--- config.mk ---
export PLATFORM = ihp-sg13g2
export DESIGN_NAME = online_to_binary_conv_flat
export DESIGN_NICKNAME = d
export VERILOG_FILES = /design/src/rtl/online_to_binary_conv_if.sv /design/src/rtl/online_to_binary_conv.sv /design/src/flat_wrapper.sv
export SDC_FILE = /design/constraint.sdc
export NUM_CORES = 1
export LEC_CHECK = 0
export ABC_AREA = 1
export BUFFER_PORTS_ARGS = -buffer_cell sg13g2_buf_2
export CAP_MARGIN = 10
export CORE_MARGIN = 20
export CORE_UTILIZATION = 55
export CTS_CLUSTER_SIZE = 8
export DETAILED_ROUTE_END_ITERATION = 8
export PLACE_DENSITY = 0.78
export SETUP_SLACK_MARGIN = 0.2
export SYNTH_ARGS = -nofsm -noshare
export SYNTH_HDL_FRONTEND = slang
export SYNTH_SLANG_ARGS = --single-unit
--- constraint.sdc ---
create_clock -name clk -period 4.3 [get_ports clk]
set_input_delay 0.43 -clock clk [delete_from_list [all_inputs] [get_ports clk]]
set_output_delay 0.43 -clock clk [all_outputs]
set_load 0.02 [all_outputs]
--- src/rtl/online_to_binary_conv_if.sv ---
// Handshake bundle for online_to_binary_conv.
//   din/in_valid/in_ready    : redundant-digit input word, valid/ready
//   dout/out_valid/out_ready : two's complement result, valid/ready
//   ovf                      : result did not fit in OUT_W (saturating build only)
// slave is the converter side, master is the producer/consumer side.
interface online_to_binary_conv_if #(
  parameter int unsigned Stage = 18,
  parameter int unsigned OUT_W = 19
);
  logic [2*Stage-1:0] din;
  logic               in_valid;
  logic               in_ready;
  logic [OUT_W-1:0]   dout;
  logic               out_valid;
  logic               out_ready;
  logic               ovf;

  modport slave (
    input  din, in_valid, out_ready,
    output in_ready, dout, out_valid, ovf
  );

  modport master (
    output din, in_valid, out_ready,
    input  in_ready, dout, out_valid, ovf
  );
endinterface

--- src/rtl/online_to_binary_conv.sv ---
// online_to_binary_conv: MSB-first signed-digit to two's complement converter.
// Consumes one {p,n} digit per clock using on-the-fly conversion (Q / QM = Q - 1 registers).
// Ports:
//   clk, rst : clock and asynchronous active-high reset
//   enable   : low aborts to idle on the next edge, clearing conversion state
//   busy     : converter not idle
//   bus      : online_to_binary_conv_if.slave (din/in_valid/in_ready, dout/out_valid/out_ready, ovf)
// Build option ONLINE_CONV_SAT_EN: saturate dout and raise ovf when the result does not fit
// in OUT_W bits; otherwise dout is the wrapped/sign-extended result and ovf is 0.
module online_to_binary_conv #(
  parameter int unsigned Stage = 18,
  parameter int unsigned OUT_W = 19
) (
  input  logic                   clk,
  input  logic                   rst,
  input  logic                   enable,
  output logic                   busy,
  online_to_binary_conv_if.slave bus
);

  localparam int unsigned SW = 2 * Stage;
  localparam int unsigned QW = Stage + 1;
  localparam int unsigned CW = (Stage > 1) ? $clog2(Stage) : 1;

  typedef enum logic [1:0] {StIdle, StConv, StDone} state_e;

  state_e          state_q, state_d;
  logic [SW-1:0]   sr_q, sr_d;
  logic [QW-1:0]   q_q, q_d, qm_q, qm_d;
  logic [QW-1:0]   q_nxt, qm_nxt;
  logic [CW-1:0]   cnt_q, cnt_d;
  logic [OUT_W-1:0] dout_q, dout_d, res_dout;
  logic            ovf_q, ovf_d, res_ovf;
  logic [1:0]      digit;
  logic            in_ready;
  logic            last_digit;

  assign digit      = sr_q[SW-1 -: 2];
  assign last_digit = (cnt_q == CW'(Stage - 1));

  // On-the-fly append of the current digit; the top bit shifts out each step.
  always_comb begin
    q_nxt  = q_q;
    qm_nxt = qm_q;
    unique case (digit)
      2'b10: begin
        q_nxt  = QW'({q_q, 1'b1});
        qm_nxt = QW'({q_q, 1'b0});
      end
      2'b01: begin
        q_nxt  = QW'({qm_q, 1'b1});
        qm_nxt = QW'({qm_q, 1'b0});
      end
      default: begin
        q_nxt  = QW'({q_q, 1'b0});
        qm_nxt = QW'({qm_q, 1'b1});
      end
    endcase
  end

`ifdef ONLINE_CONV_SAT_EN
  localparam int unsigned XW = (OUT_W > QW) ? OUT_W : QW;
  logic [XW-1:0]       q_ext;
  logic [XW-OUT_W:0]   q_hi;

  // Fits iff every bit above the OUT_W sign bit equals the sign bit.
  always_comb begin
    q_ext   = XW'($signed(q_nxt));
    q_hi    = q_ext[XW-1:OUT_W-1];
    res_ovf = !((&q_hi) || !(|q_hi));
    if (res_ovf) begin
      res_dout = {q_ext[XW-1], {(OUT_W-1){~q_ext[XW-1]}}};
    end else begin
      res_dout = q_ext[OUT_W-1:0];
    end
  end
`else
  always_comb begin
    res_dout = OUT_W'($signed(q_nxt));
    res_ovf  = 1'b0;
  end
`endif

  // FSM: state register
  always_ff @(posedge clk or posedge rst) begin
    if (rst) begin
      state_q <= StIdle;
    end else begin
      state_q <= state_d;
    end
  end

  // FSM: next state
  always_comb begin
    state_d = state_q;
    unique case (state_q)
      StIdle: if (bus.in_valid && in_ready) state_d = StConv;
      StConv: if (last_digit) state_d = StDone;
      StDone: if (bus.out_ready) state_d = StIdle;
      default: state_d = StIdle;
    endcase
    if (!enable) state_d = StIdle;
  end

  // FSM: outputs
  always_comb begin
    in_ready      = (state_q == StIdle) && enable && !rst;
    bus.in_ready  = in_ready;
    bus.out_valid = (state_q == StDone);
    busy          = (state_q != StIdle);
    bus.dout      = dout_q;
    bus.ovf       = ovf_q;
  end

  // Datapath next state
  always_comb begin
    sr_d   = sr_q;
    q_d    = q_q;
    qm_d   = qm_q;
    cnt_d  = cnt_q;
    dout_d = dout_q;
    ovf_d  = ovf_q;
    if (!enable) begin
      // Abort: conversion state cleared, last result left on dout.
      sr_d  = '0;
      q_d   = '0;
      qm_d  = '1;
      cnt_d = '0;
    end else begin
      unique case (state_q)
        StIdle: begin
          if (bus.in_valid && in_ready) begin
            sr_d  = bus.din;
            q_d   = '0;
            qm_d  = '1;
            cnt_d = '0;
          end
        end
        StConv: begin
          sr_d  = {sr_q[SW-3:0], 2'b00};
          q_d   = q_nxt;
          qm_d  = qm_nxt;
          cnt_d = cnt_q + CW'(1);
          if (last_digit) begin
            dout_d = res_dout;
            ovf_d  = res_ovf;
          end
        end
        default: ;
      endcase
    end
  end

  always_ff @(posedge clk or posedge rst) begin
    if (rst) begin
      sr_q   <= '0;
      q_q    <= '0;
      qm_q   <= '1;
      cnt_q  <= '0;
      dout_q <= '0;
      ovf_q  <= 1'b0;
    end else begin
      sr_q   <= sr_d;
      q_q    <= q_d;
      qm_q   <= qm_d;
      cnt_q  <= cnt_d;
      dout_q <= dout_d;
      ovf_q  <= ovf_d;
    end
  end

endmodule
--- src/flat_wrapper.sv ---
// flat-port wrapper written by rule: the top's interface ports become plain ports
module online_to_binary_conv_flat 
#(
  parameter int unsigned Stage = 18,
  parameter int unsigned OUT_W = 19
)
  (clk, rst, enable, busy, bus_din, bus_in_valid, bus_out_ready, bus_in_ready, bus_dout, bus_out_valid, bus_ovf);
  online_to_binary_conv_if #(.Stage(Stage), .OUT_W(OUT_W)) bus_i ();
  input  logic clk;
  input  logic rst;
  input  logic enable;
  output logic busy;
  input wire logic [$bits(bus_i.din)-1:0] bus_din;
  input wire logic [$bits(bus_i.in_valid)-1:0] bus_in_valid;
  input wire logic [$bits(bus_i.out_ready)-1:0] bus_out_ready;
  output wire logic [$bits(bus_i.in_ready)-1:0] bus_in_ready;
  output wire logic [$bits(bus_i.dout)-1:0] bus_dout;
  output wire logic [$bits(bus_i.out_valid)-1:0] bus_out_valid;
  output wire logic [$bits(bus_i.ovf)-1:0] bus_ovf;
  assign bus_i.din = bus_din;
  assign bus_i.in_valid = bus_in_valid;
  assign bus_i.out_ready = bus_out_ready;
  assign bus_in_ready = bus_i.in_ready;
  assign bus_dout = bus_i.dout;
  assign bus_out_valid = bus_i.out_valid;
  assign bus_ovf = bus_i.ovf;
  online_to_binary_conv #(.Stage(Stage), .OUT_W(OUT_W)) u_core (.clk(clk), .rst(rst), .enable(enable), .busy(busy), .bus(bus_i));
endmodule
### Word level (Yosys, flattened, before mapping)

Cells that the tools add are included.

| storage, ports and cells | value |
|---|---|
| bits in registers | 98 |
| bits in latches | 0 |
| RAM bits | 0 |
| memory bits (read-only) | 0 |
| input port bits | 41 |
| output and inout port bits | 23 |
| word-level logic and storage cells | 44 |
| memories | 0 |

| operators by class | value |
|---|---|
| add/sub/neg operators | 1 |
| multipliers | 0 |
| div/mod/pow operators | 0 |
| $lt $le $gt $ge | 0 |
| eq/ne operators | 9 |
| shift-type cells | 0 |
| multiplexer cells | 19 |
| bitwise logic cells | 0 |
| reductions and logical operators | 9 |

Operator list:

| kind | number |
|---|---|
| 18-bit one-hot mux with 2 select lines | 3 |
| 18-bit 2-to-1 mux | 4 |
| 36-bit 2-to-1 mux | 2 |
| 36-bit one-hot mux with 2 select lines | 1 |
| 19-bit one-hot mux with 2 select lines | 1 |
| 5-bit 2-to-1 mux | 2 |
| 5-bit one-hot mux with 2 select lines | 1 |
| 2-bit 2-to-1 mux | 4 |
| 3-bit by 2-bit != test with 1-bit output, second input constant | 2 |
| 2-bit one-hot mux with 3 select lines | 1 |
| 3-bit AND reduction | 2 |
| 5-bit by 1-bit adder with 5-bit output, second input constant | 1 |
| 5-bit equality test, second input constant | 1 |
| 2-bit by 1-bit equality test with 1-bit output, second input constant | 2 |
| 2-bit equality test, second input constant | 2 |
| 1-bit logical AND | 3 |
| 3-bit by 1-bit != test with 1-bit output, second input constant | 1 |
| 3-bit != test, second input constant | 1 |
| 2-bit zero test | 1 |
| 2-bit AND reduction | 1 |
| 2-bit nonzero test | 1 |
| 1-bit zero test | 1 |

### Logic depth before layout (Yosys ltp)

Gate-level depths: netlist (run 1).

| depth | value |
|---|---|
| word-level depth | 7 |
| mapped depth | 9 |
| gate-level depth less buffers | 7 |

### Worst setup path after synthesis (run 1)

No wires, ideal clock.

| timing path | value |
|---|---|
| kind | input port to flip-flop |
| start point | input port rst |
| end point | register u_core.qm_q[0] |
| library setup time | 0.124 ns |
| arrival time | 2.605 ns |
| data required time | 4.176 ns |
| setup slack | 1.571 ns |
| cell stages on the path | 8 |
| path buffers | 3 |
| cells stage by stage | inv_1 -> nand2_1 -> nor2b_2 -> nor2_1 -> buf_4 -> buf_8 -> buf_8 -> o21ai_1 |

| between the ends | value |
|---|---|
| cells in the longest elaborated chain, start to end | 5 |

Ends and longest elaborated chain:

| item | RTL line | source |
|---|---|---|
| start: declaration | flat_wrapper.sv:10 | `input logic rst;` |
| 1-bit zero test (no line) | n/a |  |
| 1-bit logical AND | online_to_binary_conv.sv:107 | `in_ready = (state_q == StIdle) && enable && !rst;` |
| 1-bit logical AND | online_to_binary_conv.sv:132 | `if (bus.in_valid && in_ready) begin` |
| 3-bit by 2-bit != test with 1-bit output (no line) | n/a |  |
| 2-bit AND reduction (no line) | n/a |  |
| end signal: assignment | online_to_binary_conv.sv:165 | `qm_q <= qm_d;` |
| end: declaration | online_to_binary_conv.sv:29 | `logic [QW-1:0] q_q, q_d, qm_q, qm_d;` |

Every way passes these cells.
A chain may end at the register's enable or synchronous reset.

### Worst setup path in the final report (run 1)

| timing path | value |
|---|---|
| start point | register u_core.state_q[1] |
| end point | register u_core.sr_q[3] |

| between the ends | value |
|---|---|
| cells in the longest elaborated chain, start to end | 6 |
| elaborated cells between the ends (all ways) | 10 |
| classes of those cells | eq/ne: 3; mux: 2; reduce/logical: 5 |

Ends and longest elaborated chain:

| item | RTL line | source |
|---|---|---|
| start: declaration | online_to_binary_conv.sv:27 | `state_e state_q, state_d;` |
| start signal: assignment | online_to_binary_conv.sv:87 | `state_q <= StIdle;` |
| start signal: assignment | online_to_binary_conv.sv:89 | `state_q <= state_d;` |
| 2-bit zero test | online_to_binary_conv.sv:107, online_to_binary_conv.sv:130 |  |
| 1-bit logical AND (2 in a row) | online_to_binary_conv.sv:107 |  |
| 1-bit logical AND | online_to_binary_conv.sv:132 |  |
| 3-bit by 2-bit != test with 1-bit output (no line) | n/a |  |
| 2-bit AND reduction (no line) | n/a |  |
| end signal: assignment | online_to_binary_conv.sv:163 | `sr_q <= sr_d;` |
| end: declaration | online_to_binary_conv.sv:28 | `logic [SW-1:0] sr_q, sr_d;` |

Parallel ways exist; a longest one is shown, timed or not.

==> results of run 1 <==
layer usage:
metal / part of all wire / GRT usage / wire length, um
Metal3: 0.42 / 0.112 / 6520
Metal5: 0 / 0 / 0
Metal2: 0.55 / 0.206 / 8560
Metal4: 0.028 / 0.00112 / 428
critical path, stage by stage, from the launching register on:
cell and delay [ps]:
dfrbpq_1 210, inv_2 50, a21oi_1 220, buf_1 170, buf_1 150, buf_1 170, buf_1 200, nand2_1 90
nand2_1 70, nand2_1 70, nand2_1 40
synth_stat cells (all sizes together):
cell type,number
nand2,325
a22oi,1
nor2,14
a21oi,5
nor2b,3
buf,38
o21ai,66
nand3b,1
inv,46
nand3,33
dfrbpq,98
tielo,1
power by group through the flow:
| stage | combinational [mW] | clock (mW) | sequential [mW] |
|---|---|---|---|
| global placement | 0.220 | 0 | 1.39 |
| floorplan | 0.184 | 0 | 1.38 |
| finish | 0.229 | 0.521 | 1.38 |
| CTS | 0.230 | 0.534 | 1.38 |
| global route | 0.263 | 0.565 | 1.38 |
| detailed placement | 0.228 | 0 | 1.39 |
path summary, 6_finish.rpt:
kind	startpoint	to	slack [ps]	cells after the start
max reg2reg	u_core.state_q[1]	u_core.sr_q[3]	2740	10
max	u_core.state_q[1]	u_core.sr_q[3]	2740	10
min	bus_din[0]	u_core.sr_q[0]	270	3
min reg2reg	u_core.bus.dout[0]	u_core.bus.dout[0]	290	2
min in group asynchronous	rst	u_core.sr_q[34]	390	2
max in group asynchronous	rst	u_core.qm_q[8]	3110	5
state kept, by name, indices dropped and copies added, names as in the netlist:
name,count
u_core.cnt_q,5
u_core.bus.dout,19
u_core.sr_q,36
u_core.state_q,2
u_core.qm_q,18
u_core.q_q,18
stage by stage:
step                instance area [sq um]  setup slack, ps  power (mW)  hold WS [ps]   util
CTS                                 10000             2710        2.14           257  0.627
detailed placement                   9560             2450        1.62           281  0.598
floorplan                            9090             1570        1.57           267      -
global placement                     9560             2540        1.61           279  0.598
finish                              10000             2740        2.13           269  0.627
global route                        10000             2490        2.21           248  0.627
cell type report:
type | count | area share
Sequential cell | 98 | 0.479
Multi-Input combinational cell | 448 | 0.347
Tie cell | 1 | 0.000724
Timing Repair Buffer | 124 | 0.101
Inverter | 46 | 0.0259
Clock buffer | 17 | 0.0391
Clock inverter | 14 | 0.00760
cells by family (layout without fill, tap and decap cells):
family / after synthesis / in the layout / share of synthesized area
buf+inv: 84 / 201 / 0.0886
flops: 98 / 98 / 0.528
other cells: 1 / 1 / 0.000798
simple gates: 376 / 376 / 0.311
compound gates: 72 / 72 / 0.0720
==> metrics.md, run 1 <==
| Metric | Value |
|---|---|
| Status | complete, but fails checks |
| Failing checks | fanout limit |
| Sw Ratio | 0.196 |
| Core box area | 16,000 sq um |
| Max-fanout violation count | 1 |
| Setup TNS | 0 ps |
| CP endpoint kind | register |
| Worst vdd rail ir drop | 0.00222 V |
| Area Growth Syn to Fin | 10.3% |
| Tightest Pin Transition | 257 ps |
| Multi-input logic area | 3480 sq um |
| # diodes | 0 |
| Final Critical Period | 1560 ps |
| Maxcap violations | 0 |
| Row count | 33 |
| Syn Inst Count | 631 |
| Hold_buf cts | 0 |
| Distinct cell type count after synthesis | 19 |
| Via count | 4,166 |
| Die footprint | 28,400 sq um |
| Sequential cell area | 4800 sq um |
| Clk_skew | 5.28 ps |
| Dominant cells by area after synthesis | dfrbpq_1, nand2_1, o21ai_1 |
| Final setup viols | 0 |
| RSZ-0062 raised after global routing | no |
| Crit path max fanout | 8 |
| Total Nets Final | 777 |
| Max-slew violation count | 0 |
| Share of the synthesized area in the top cell type | 0.528 |
| Pwr per Cell Area | 212 nW/um^2 |
| Synth Warn # | 1 |
| Placer congestion estimate | 0.498 |
| Flop pwr share | 0.647 |
| First-pass GRT wire length | 25,800 um |
| Detailed placement HPWL | 11,900 um |
| H-tree depth | 4 |
| Synth Net Count | 672 |
| Slew HR | 0.898 |
| CTS tree | done |
| Post-synth top area cell | dfrbpq_1 |
| GRT Total Usage | 0.0770 |
| Final hold vios | 0 |
| Root buf cell | buf_4 |
| Die Span X | 169 um |
| Crit path required time | 4520 ps |
| FMAX | 641 MHz |
| Placed Instances | 717 |
| Initial DRC Count | 228 |
| Cell Area, Synth | 9090 sq um |
| Via count of the first global-routing pass | 4,256 |
| Top Ports | 64 |
| Worst setup SP type | register |
| Fillers | 881 |
| Well Taps | 0 |
| Pre-Repair DR Iteration Count | 4 |
| DRC Markers | 0 |
| GR Overflow Total | 0 |
| Fraction of layout cells with a size suffix above 1 | 0.122 |
| Layout Cells excl Fill | 748 |
| Port buffer count | 62 |
| Drt total wl | 15,500 um |
| Clock power frac | 0.245 |
| Vias per cell | 5.57 |
| Seq/Total Area, Yosys | 0.528 |
| Clock transition at the registers of the reported paths | 40 ps |
| Switching power | 0.417 mW |
| Leakage power | 413 nW |
| Most frequent cells in the layout | nand2_1, dfrbpq_1, o21ai_1 |
| Setup Buffers After CTS | 0 |
| Arrival @ worst endpoint | 1780 ps |
| Worst-case clock buffer depth | 2 |
| CTS sink count | 98 |
| Syn Area/Cell | 14.4 sq um |
| Pin count of the biggest net entering global routing | 17 |
| Int Pwr | 1.71 mW |
| Wire per inst | 20.7 um |
| Antenna violations before repair | 0 |
| Number of nets with antenna violations after routing | 0 |
| Comb pwr share | 0.108 |
| Hold Path Class | in -> reg |
| Resized cells post-CTS | 0 |
| Critical path class | reg -> reg |
| Starting Density | 0.569 |
| Clock latency on the worst-skew pair | 340 ps |
| Final period util | 0.363 |
| Synth Register Bits | 98 |
| TritonCTS buffer count | 17 |
| Die height | 169 um |
| Most common cell after layout, fill and taps aside | nand2_1 |
No activity file was read; power rests on OpenSTA's default activity.
==> run 2: changes to the inputs <==
Clock period 4.3 ns to 1.5 ns, I/O delays scaled along.
==> run 2 against run 1 <==
Compared with the run above: the run still ends with fanout limit unresolved; design area increased by 1.7%; maximum frequency is 32% higher; non-clock buffer count rose by 18; die area unchanged; wire length is 1.9% higher; utilization up 1.1 points; power rose to 2.9 times the previous value; clock-buffer cell count unchanged; worst hold slack worse by 250 ps; worst setup slack got worse by 2400 ps.
==> metrics.md, run 2 (synthesis results as in run 1) <==
| Metric | Value |
|---|---|
| Status | complete, but fails checks |
| Failing checks | fanout limit |
| Antenna violations before repair | 0 (unchanged) |
| Maxcap violations | 0 (unchanged) |
| End of the worst hold path | u_core.sr_q[0] |
| Detailed placement HPWL | 12,400 um (+3.6%) |
| CTS tree | done |
| Cells on worst reg2reg path | 8 (-2) |
| GR Overflow Total | 0 (unchanged) |
| Die height | 169 um (unchanged) |
| Via count | 4,285 (+2.9%) |
| Sw Ratio | 0.196 (+0.000201) |
| First-pass GRT wire length | 26,000 um (+0.84%) |
| Final hold vios | 0 (unchanged) |
| Flop pwr share | 0.644 (-0.003) |
| Arrival @ worst endpoint | 1400 ps (-380 ps) |
| Starting Density | 0.569 (unchanged) |
| Clock transition at the registers of the reported paths | 40 ps (about the same) |
| Row count | 33 (unchanged) |
| Hold Path Class | in -> reg |
| Pwr per Cell Area | 601 nW/um^2 (+180%) |
| CP endpoint kind | register |
| Number of nets with antenna violations after routing | 0 (unchanged) |
| Vias per cell | 5.59 (+0.44%) |
| FMAX | 845 MHz (+32%) |
| Dpl ws | 277 ps (-2170 ps) |
| Switching power | 1.20 mW (+190%) |
| Clock latency on the worst-skew pair | 330 ps (about the same) |
| Well Taps | 0 (unchanged) |
| Fraction of layout cells with a size suffix above 1 | 0.127 (+0.00497) |
| Most frequent cells in the layout | nand2_1, dfrbpq_1, buf_1 |
| Top Ports | 64 (unchanged) |
| Max-fanout violation count | 1 (unchanged) |
| GRT Total Usage | 0.0774 (+0.000453) |
| Tightest Pin Transition | 355 ps (+98.3 ps) |
| Most common cell after layout, fill and taps aside | nand2_1 |
| Max-slew violation count | 0 (unchanged) |
| Initial DRC Count | 226 (-0.88%) |
| Crit path max fanout | 8 (unchanged) |
| Setup TNS | 0 ps (unchanged) |
| DRC Markers | 0 (unchanged) |
| Core box area | 16,000 sq um (unchanged) |
| Total Nets Final | 795 (+2.3%) |
| Root buf cell | buf_4 |
| RSZ-0062 raised after global routing | yes |
| Drt total wl | 15,800 um (+1.9%) |
| TritonCTS buffer count | 17 (unchanged) |
| Clock power frac | 0.242 (-0.003) |
| R2r endpoint | u_core.sr_q[33] |
| Die footprint | 28,400 sq um (unchanged) |
| Comb pwr share | 0.114 (+0.006) |
| Die Span X | 169 um (unchanged) |
| Final setup viols | 0 (unchanged) |
| Worst setup SP type | register |
| Setup Buffers After CTS | 0 (unchanged) |
| Worst hold stages | 3 (unchanged) |
| CTS sink count | 98 (unchanged) |
| Clk_skew | 2.65 ps (-2.64 ps) |
| Crit path required time | 1720 ps (-2800 ps) |
| Worst-case clock buffer depth | 2 (unchanged) |
| Reg2reg setup slack | 320 ps (-2420 ps) |
| Worst vdd rail ir drop | 0.00995 V (+350%) |
| Port buffer count | 62 (unchanged) |
| Pre-Repair DR Iteration Count | 4 (unchanged) |
| Largest Register | u_core.sr_q |
| H-tree depth | 4 (unchanged) |
| Hold path startpoint | bus_din[0] |
| Final period util | 0.789 (+0.426) |
| Wire per inst | 20.6 um (-0.47%) |
| Slew HR | 0.858 (-0.0392) |
| Area Growth Syn to Fin | 12.1% |
| # diodes | 0 (unchanged) |
| Final Critical Period | 1180 ps (-378 ps) |
| Critical R2R Launch | u_core.state_q[0] |
| Pin count of the biggest net entering global routing | 17 (unchanged) |
| Via count of the first global-routing pass | 4,330 (+1.7%) |
| Critical path class | reg -> reg |
| Int Pwr | 4.93 mW (+190%) |
| Post-route setup slack | 317 ps (-2420 ps) |
| Max reg flops | 36 (unchanged) |
| Leakage power | 416 nW (+0.69%) |
| Placer congestion estimate | 0.499 (+0.22%) |
==> run 2: changes by cell type in the layout (fill, tap and decap cells not counted) <==
cell and delta:
dlygate4sd3_1 +1, buf_8 +1, inv_4 +1, inv_1 -1, buf_2 +4, buf_1 +12
==> run 2: layer usage <==
metal	vias to the layer above	routed length (um)	track usage	part of all wire
Metal4	3	493	0.00112	0.031
Metal2	1918	8500	0.201	0.54
Metal1	2288	-	-	-
Metal3	76	6800	0.118	0.43
Metal5	-	19	0	0.0012
==> run 2: critical path, stage by stage (launching register included) <==
cell and delay [ps]:
dfrbpq_1 230, nand2_1 80, nor2_2 140, buf_1 200, buf_2 170, nand2_1 70, nand2_1 50, nand2_1 70
nand2_1 50
==> run 2: cell type report <==
type | count | area [sq um]
multi-input cells | 448 | 3480
repair buffers | 142 | 1180
clock buffers | 17 | 392
flip-flops and latches | 98 | 4800
clock inverters | 14 | 76.2
inverters | 46 | 265
tie cells | 1 | 7.26
fillers | 832 | 5790
==> run 2: worst max path at each step <==
stage	startpoint	to	slack [ps]	cells past startpoint
3_5_place_dp	rst	u_core.sr_q[27]	280	9
6_report	u_core.state_q[0]	u_core.sr_q[33]	320	8
3_3_place_gp	enable	u_core.sr_q[2]	350	8
2_1_floorplan	rst	u_core.qm_q[0]	240	8
4_1_cts	u_core.state_q[0]	u_core.sr_q[33]	270	8
5_1_grt	u_core.state_q[0]	u_core.sr_q[33]	200	8
==> run 2: through the flow <==
stage	total power [mW]	std cells	hold slack, ps	utilization	area [sq um]
after detailed placement	4.67	734	281	0.607	9710
after floorplan	4.48	631	259	-	9100
after CTS	6.16	766	13.8	0.637	10200
after global routing	6.36	766	6.81	0.638	10200
after global placement	4.64	733	280	0.607	9700
final	6.13	766	19.4	0.638	10200
==> run 2: power by group through the flow <==
stage | clock, mW | combinational (mW) | sequential (mW)
2_1_floorplan | 0 | 0.527 | 3.96
3_3_place_gp | 0 | 0.659 | 3.98
3_5_place_dp | 0 | 0.686 | 3.99
4_1_cts | 1.52 | 0.695 | 3.95
5_1_grt | 1.61 | 0.792 | 3.96
6_report | 1.49 | 0.698 | 3.95
==> run 2: timing repair <==
| action | in CTS | in global routing |
|---|---|---|
| endpoints found under the hold margin | 1 | 0 |
| setup endpoints to repair | 0 | 11 |
| resized for setup | 0 | 3 |
| hold buffers | 1 | 0 |
==> run 3: changes to the inputs <==
Settings changed: CORE_UTILIZATION 55 to 53, PLACE_DENSITY 0.78 to 0.79.
Clock period 1.5 ns to 1 ns, I/O delays scaled along.
==> run 3 against run 2 <==
Compared with the run above: the run ends with fanout limit, setup timing unresolved; sequential power up 51%; critical path depth up 1; power rose by 66%; clock power is 53% higher; clock-buffer cell count did not move; final cell count rose by 6.7%; global-route usage increased by 0.93 points; combinational power increased to 2.8 times the previous value; flip-flop and latch count did not move; maximum frequency is 12% higher; clock skew increased by 3.6 ps; critical path type unchanged.
==> metrics.md, run 3 (synthesis results as in run 1) <==
| Metric | Value |
|---|---|
| Slew HR | 0.900 (+0.0413) |
| Metal2 wire length | 11,500 um (+35%) |
| Largest Register | u_core.sr_q |
| Final setup viols | 8 (+8) |
| Root buf cell | buf_4 |
| Status | complete, but fails checks |
| Leakage power | 360 nW (-13%) |
| Crit path max fanout | 6 (-2) |
| Pin count of the biggest net entering global routing | 17 (unchanged) |
| Area Growth Syn to Fin | 39.1% |
| Final period util | 1.05 (+0.264) |
| Die Span X | 171 um (+1.4%) |
| Max-slew violation count | 0 (unchanged) |
| Metal4 wire len | 1620 um (+230%) |
| Arrival @ worst endpoint | 1270 ps (-130 ps) |
| Hold Path Class | in -> reg |
| RSZ-0062 raised after global routing | yes |
| Port buffer count | 62 (unchanged) |
| Pre-Repair DR Iteration Count | 5 (+1) |
| Top Ports | 64 (unchanged) |
| Post-route setup slack | -52.1 ps (-369 ps) |
| Drt total wl | 21,000 um (+33%) |
| Worst path max stage delay | 210 ps (-20 ps) |
| Crit path required time | 1220 ps (-500 ps) |
| Final Hold Slack | 9.90 ps (-9.55 ps) |
| Most frequent cells in the layout | nand2_1, nand2_2, dfrbpq_1 |
| Total Nets Final | 846 (+6.4%) |
| Vias per cell | 5.97 (+6.6%) |
| Max reg flops | 36 (unchanged) |
| CP max-delay cell | dfrbpq_2 |
| Via count of the first global-routing pass | 4,705 (+8.7%) |
| Cells on worst reg2reg path | 9 (+1) |
| First-pass GRT wire length | 29,300 um (+13%) |
| Antenna violations before repair | 0 (unchanged) |
| Clock latency on the worst-skew pair | 340 ps (about the same) |
| Final Critical Period | 1050 ps (-131 ps) |
| Die footprint | 29,200 sq um (+2.9%) |
| CTS sink count | 98 (unchanged) |
| Highest Signal Layer | Metal5 |
| Starting Density | 0.558 (-0.0105) |
| Via count | 4,874 (+14%) |
| Pwr per Cell Area | 805 nW/um^2 (+34%) |
| Maxcap violations | 0 (unchanged) |
| Cell Chain, Critical Path | nor2_2 -> nand2_2 -> nor2b_2 -> nor2_2 -> buf_8 -> buf_8 -> buf_8 -> nand2_2 -> nand2_1 |
| Most common cell after layout, fill and taps aside | nand2_1 |
| Core box area | 16,300 sq um (+1.9%) |
| Tot Pwr | 10.2 mW (+66%) |
| FMAX | 950 MHz (+12%) |
| Failing checks | fanout limit, setup timing |
| Die height | 171 um (+1.4%) |
| Final hold vios | 0 (unchanged) |
| Tightest Pin Transition | 251 ps (-104 ps) |
| Row count | 33 (unchanged) |
| Clk_skew | 6.27 ps (+3.62 ps) |
| Initial DRC Count | 409 (+81%) |
| Dpl ws | -20.3 ps (-298 ps) |
| GRT Total Usage | 0.0868 (+0.00934) |
| Worst vdd rail ir drop | 0.0107 V (+7.1%) |
| Max-fanout violation count | 1 (unchanged) |
| Worst setup SP type | register |
| Most common cell on crit path | buf_8 |
| Placer congestion estimate | 0.507 (+1.6%) |
| CP endpoint kind | register |
| DRC Markers | 0 (unchanged) |
| Worst-case clock buffer depth | 2 (unchanged) |
| # diodes | 0 (unchanged) |
| TritonCTS buffer count | 17 (unchanged) |
| H-tree depth | 4 (unchanged) |
| Number of nets with antenna violations after routing | 0 (unchanged) |
| Worst hold stages | 5 (+2) |
| Length of routed Metal3 wiring | 7850 um (+15%) |
| Well Taps | 0 (unchanged) |
| CTS tree | done |
| Detailed placement HPWL | 13,100 um (+5.9%) |
| Wire per inst | 25.7 um (+24%) |
| Critical path class | reg -> reg |
| GR Overflow Total | 0 (unchanged) |
| Fraction of layout cells with a size suffix above 1 | 0.388 (+0.261) |
| Clock transition at the registers of the reported paths | 40 ps (about the same) |
| Reg2reg setup slack | -50 ps (-370 ps) |
==> run 3: stage by stage <==
step	utilization	TNS (ps)	area, sq um	cells
6_report	0.777	-162	12700	817
5_1_grt	0.777	-3610	12700	817
4_1_cts	0.716	0	11700	804
3_5_place_dp	0.615	-105	10000	738
3_3_place_gp	0.615	0	10000	738
2_1_floorplan	-	0	9270	631
==> run 3: final cells by class <==
class,count,area (sq um)
clock buffer,17,392
clock inverter,14,76.2
fill,623,3630
inverter,46,308
multi-input combinational,448,3990
sequential,98,4810
tie,1,7.26
timing repair buffer,193,3070
==> run 3: path summary, 6_finish.rpt <==
path	from	to
setup / recovery	u_core.state_q[0]	u_core.sr_q[27]
hold / removal	bus_din[19]	u_core.sr_q[19]
setup reg to reg	u_core.state_q[0]	u_core.sr_q[27]
hold reg to reg	u_core.bus.dout[2]	u_core.bus.dout[2]
max in group asynchronous	rst	u_core.bus.dout[10]
min in group asynchronous	rst	u_core.qm_q[11]
==> run 3: repair_timing <==
| item | 4_1_cts | 5_1_grt |
|---|---|---|
| pin swaps | 33 | 31 |
| endpoints found under the hold margin | 8 | 5 |
| setup buffers | 27 | 8 |
| hold buffers | 8 | 5 |
| resized for setup | 110 | 149 |
| setup endpoints to repair | 101 | 101 |
==> run 3: metal layers <==
metal   up-vias  GRT usage
Metal1     2395          -
Metal3      233      0.123
Metal4        8    0.00220
Metal5        -          0
Metal2     2238      0.235
==> run 3: power breakdown <==
group          internal [mW]  switching, mW  total [mW]
Combinational          0.979          0.967        1.95
Sequential              5.79          0.175        5.96
Clock                   1.25           1.02        2.28
==> run 3: worst max-delay path: cells and delay by family (launching register included) <==
family                 cells  cell delay (ps)
DFF                        1              210
and+or+nand+nor            6              450
buffers and inverters      3              280
